===== config.mk =====
export PLATFORM = ihp-sg13g2
export DESIGN_NAME = reg_bank_8
export DESIGN_NICKNAME = d
export VERILOG_FILES = /design/src/rtl/reg_bank_8.sv
export SDC_FILE = /design/constraint.sdc
export NUM_CORES = 1
export LEC_CHECK = 0
export BUFFER_PORTS_ARGS = -buffer_cell sg13g2_buf_4
export CAP_MARGIN = 20
export CELL_PAD_IN_SITES_DETAIL_PLACEMENT = 0
export CELL_PAD_IN_SITES_GLOBAL_PLACEMENT = 1
export CORE_MARGIN = 20
export CORE_UTILIZATION = 40
export CTS_BUF_LIST = sg13g2_buf_4 sg13g2_buf_8
export DETAILED_ROUTE_END_ITERATION = 10
export PLACE_DENSITY_LB_ADDON = 0.1
export RECOVER_POWER = 50
export SETUP_SLACK_MARGIN = 0.5
export SLEW_MARGIN = 20
export SYNTH_ARGS = -nofsm -noshare
export SYNTH_HDL_FRONTEND = slang
export SYNTH_SLANG_ARGS = --single-unit

===== constraint.sdc =====
create_clock -name clk -period 6.3 [get_ports clk]
set_input_delay 0.315 -clock clk [delete_from_list [all_inputs] [get_ports clk]]
set_output_delay 0.315 -clock clk [all_outputs]
set_load 0.02 [all_outputs]

===== src/rtl/reg_bank_8.sv =====
// Eight-entry register bank feeding an external 8:1 mux, with registered
// mux selects, a one-cycle read-valid strobe and per-register written flags.
module reg_bank_8 #(
   parameter int WIDTH   = 16,
   parameter int ZERO_R0 = 1
) (
   input  logic             clk,
   input  logic             rst,
   input  logic             we,
   input  logic [2:0]       waddr,
   input  logic [WIDTH-1:0] wdata,
   input  logic             rd_req,
   input  logic [2:0]       raddr,
   input  logic             clr_written,
   output logic [WIDTH-1:0] q0,
   output logic [WIDTH-1:0] q1,
   output logic [WIDTH-1:0] q2,
   output logic [WIDTH-1:0] q3,
   output logic [WIDTH-1:0] q4,
   output logic [WIDTH-1:0] q5,
   output logic [WIDTH-1:0] q6,
   output logic [WIDTH-1:0] q7,
   output logic             s0,
   output logic             s1,
   output logic             s2,
   output logic             rd_valid,
   output logic [7:0]       written
);

   logic [WIDTH-1:0] regs [8];
   logic [2:0]       sel;
   logic             wr_ok;

   // Writes to register 0 are dropped entirely when it is hardwired to zero.
   assign wr_ok = we && !((ZERO_R0 != 0) && (waddr == 3'd0));

   always_ff @(posedge clk or posedge rst) begin
      if (rst) begin
         for (int i = 0; i < 8; i++) regs[i] <= '0;
         written <= 8'h00;
      end else begin
         if (clr_written) written <= 8'h00;
         if (wr_ok) begin
            regs[waddr]    <= wdata;
            written[waddr] <= 1'b1;
         end
      end
   end

   always_ff @(posedge clk or posedge rst) begin
      if (rst) begin
         sel      <= 3'd0;
         rd_valid <= 1'b0;
      end else begin
         rd_valid <= rd_req;
         if (rd_req) sel <= raddr;
      end
   end

   assign q0 = regs[0];
   assign q1 = regs[1];
   assign q2 = regs[2];
   assign q3 = regs[3];
   assign q4 = regs[4];
   assign q5 = regs[5];
   assign q6 = regs[6];
   assign q7 = regs[7];
   assign s0 = sel[0];
   assign s1 = sel[1];
   assign s2 = sel[2];

endmodule


==> reports/metrics.cfg <==
[sta]
setup_viol=0
relSlewSlack_pct=85.08
finalCriticalPeriod_ps=1440
tightestPinTransition_ps=374.1
fin_skew_ps=0
hold_violations=0
rsz0062_at_grt=false
fmax_mhz=694.3
setup_ws_ps=4860
drv_slew=0
fin_crit_sh_pct=22.86
setup_tns_ps=0
drv_fanout=1

[pwr]
leakagePower_nw=706.5
ir_drop_mv=2.307
p_per_area_nw_per_um2=220.2

[setup_path]
cp.arrival_ps=1550
critical_path_class=in -> async
worstPathRequired_ps=6410
worstPathMaxFanout=8
worst_setup_path_end_kind=asynchronous set/reset pin
start_kind=input pin

[routing]
drt-initial-drc-count=89
vias=2954
wirelength_um=19540
postRouteAntennaNets=0
wl_per_cell_um=37.72
viasPerCell=5.703
drc_errors=0
dr.pass1.iters=4

[yosys]
synth_warnings=1
yosys-top-cells-count=dfrbpq_1, mux2_1, buf_1
synth_most_common_cell=dfrbpq_1
netlist_instances=296
synth.area.top_cells=dfrbpq_1, mux2_1, buf_8
syn_area_per_cell_sq_um=29.69
synth_cell_types=20
synth_top_area_share_pct=69.12
syn_area_sq_um=8789
seq_area_frac_synth_pct=69.12
ys.flop_type=dfrbpq_1
synth_top_cell_by_area=dfrbpq_1
ys_seq_elements=124

[floorplanning]
die_area_sq_um=35430
initial_utilization_pct=41.39
fp.coreArea_sq_um=21240
nWellTaps=0
num_rows=38
die_x_um=188.2
num_io_pins=167
fp.dieH_um=188.2

[outcome]
violations=fanout limit
outcome=finished, violations left

[placed_design]
io_buffers=150
post-place-cells=465
gp_congestion=0.5779
place_ws_ps=4644
dpl.hpwl_um=14830

[global_routing]
grt_pass1_wl_um=28930
antenna_found_initial=0
grt_max_degree=17
grt_pass1_vias=3456
grt.total_usage_pct=7.548
grt_remaining_overflow=0

[clock_network]
numCtsBuffers=49
clk_pin_slew_ps=20
cts_setup_buffers=0
cts_resized=0
cts_tree=done
htreeDepth=5
clk_path_buf_depth=3
hold_buffers=0
cts-root-buf=buf_8
numClockSinks=124
clk_latency_ps=290

[finish]
synthToLayoutAreaGrowth_pct=28.51
fin_nets=543
nFillCells=1145
finalNonFillerCells=518
drive_gt1_share_pct=17.37
diodes=0

[flow_run]
maxCapViolations=0

[min_path]
worstHoldPathType=in -> reg

[flip-flops by register name, indices dropped and copies added, names as in the netlist]
register,count
q1,16
q2,16
q3,16
q4,16
q5,16
q6,16
q7,16
rd_valid,1
sel,3
written,8
[placed cells by master, fill, tap and decap left out]
master,instances
nand2b_1,7
nand3_1,2
buf_8,49
nor2b_1,3
nor2_1,2
buf_1,147
dfrbpq_1,124
nand4_1,1
nand3b_1,1
buf_4,35
and2_1,1
o21ai_1,4
and3_1,2
tielo,16
mux2_2,6
mux2_1,109
inv_1,8
dlygate4sd2_1,1
[worst paths after layout]
check	from	end	slack (ps)	cells after the start
hold / removal	rd_req	rd_valid	170	1
hold reg to reg	written[0]	written[0]	280	1
max in group clk	we	q6[7]	4910	6
setup / recovery	rst	q4[6]	4860	6
setup reg to reg	written[2]	written[2]	5860	2
min in group asynchronous	rst	written[5]	480	2
[metrics by stage]
| stage | hold WS (ps) | total power, mW | util [%] | cell area, sq um |
|---|---|---|---|---|
| after floorplan | 316.6 | 1.513 | - | 8898 |
| after global placement | 274.8 | 1.762 | 51.57 | 10950 |
| after detailed placement | 277.8 | 1.762 | 51.57 | 10950 |
| after CTS | 114.8 | 2.604 | 57.12 | 12130 |
| after global routing | 157.2 | 2.576 | 53.19 | 11290 |
| final | 170.7 | 2.487 | 53.19 | 11290 |
[cell type report]
cell class / count / area, sq um / area share (%)
Clock buffer: 49 / 1156 / 10.23
Inverter: 4 / 21.77 / 0.1928
Sequential cell: 124 / 6075 / 53.78
Timing Repair Buffer: 183 / 1589 / 14.07
Tie cell: 16 / 116.1 / 1.028
Clock inverter: 4 / 21.77 / 0.1928
Multi-Input combinational cell: 138 / 2315 / 20.50
[critical path: stages]
cell and delay [ps]:
dlygate4sd2_1 190, inv_1 130, buf_1 230, buf_1 190, buf_1 230, buf_1 260
[layer usage]
layer / vias up / track usage [%] / wire length, um
Metal5: - / 0 / 0
Metal3: 4 / 13.34 / 9510
Metal1: 1546 / - / -
Metal4: 0 / 0 / 6
Metal2: 1404 / 17.21 / 10020
[cell families after synthesis]
logic type	count (synthesis)	synth area share, %
other cells	1	0.08258
buf+inv	33	4.377
mux	115	23.86
simple gates	19	2.147
flops	124	69.12
compound gates	4	0.4129
[power by group]
group	switching, mW	internal, mW
logic	0.186	0.145
clock network	0.267	0.569
registers	0.0571	1.26
total	0.510	1.98
(Power assumes the default switching activity.)
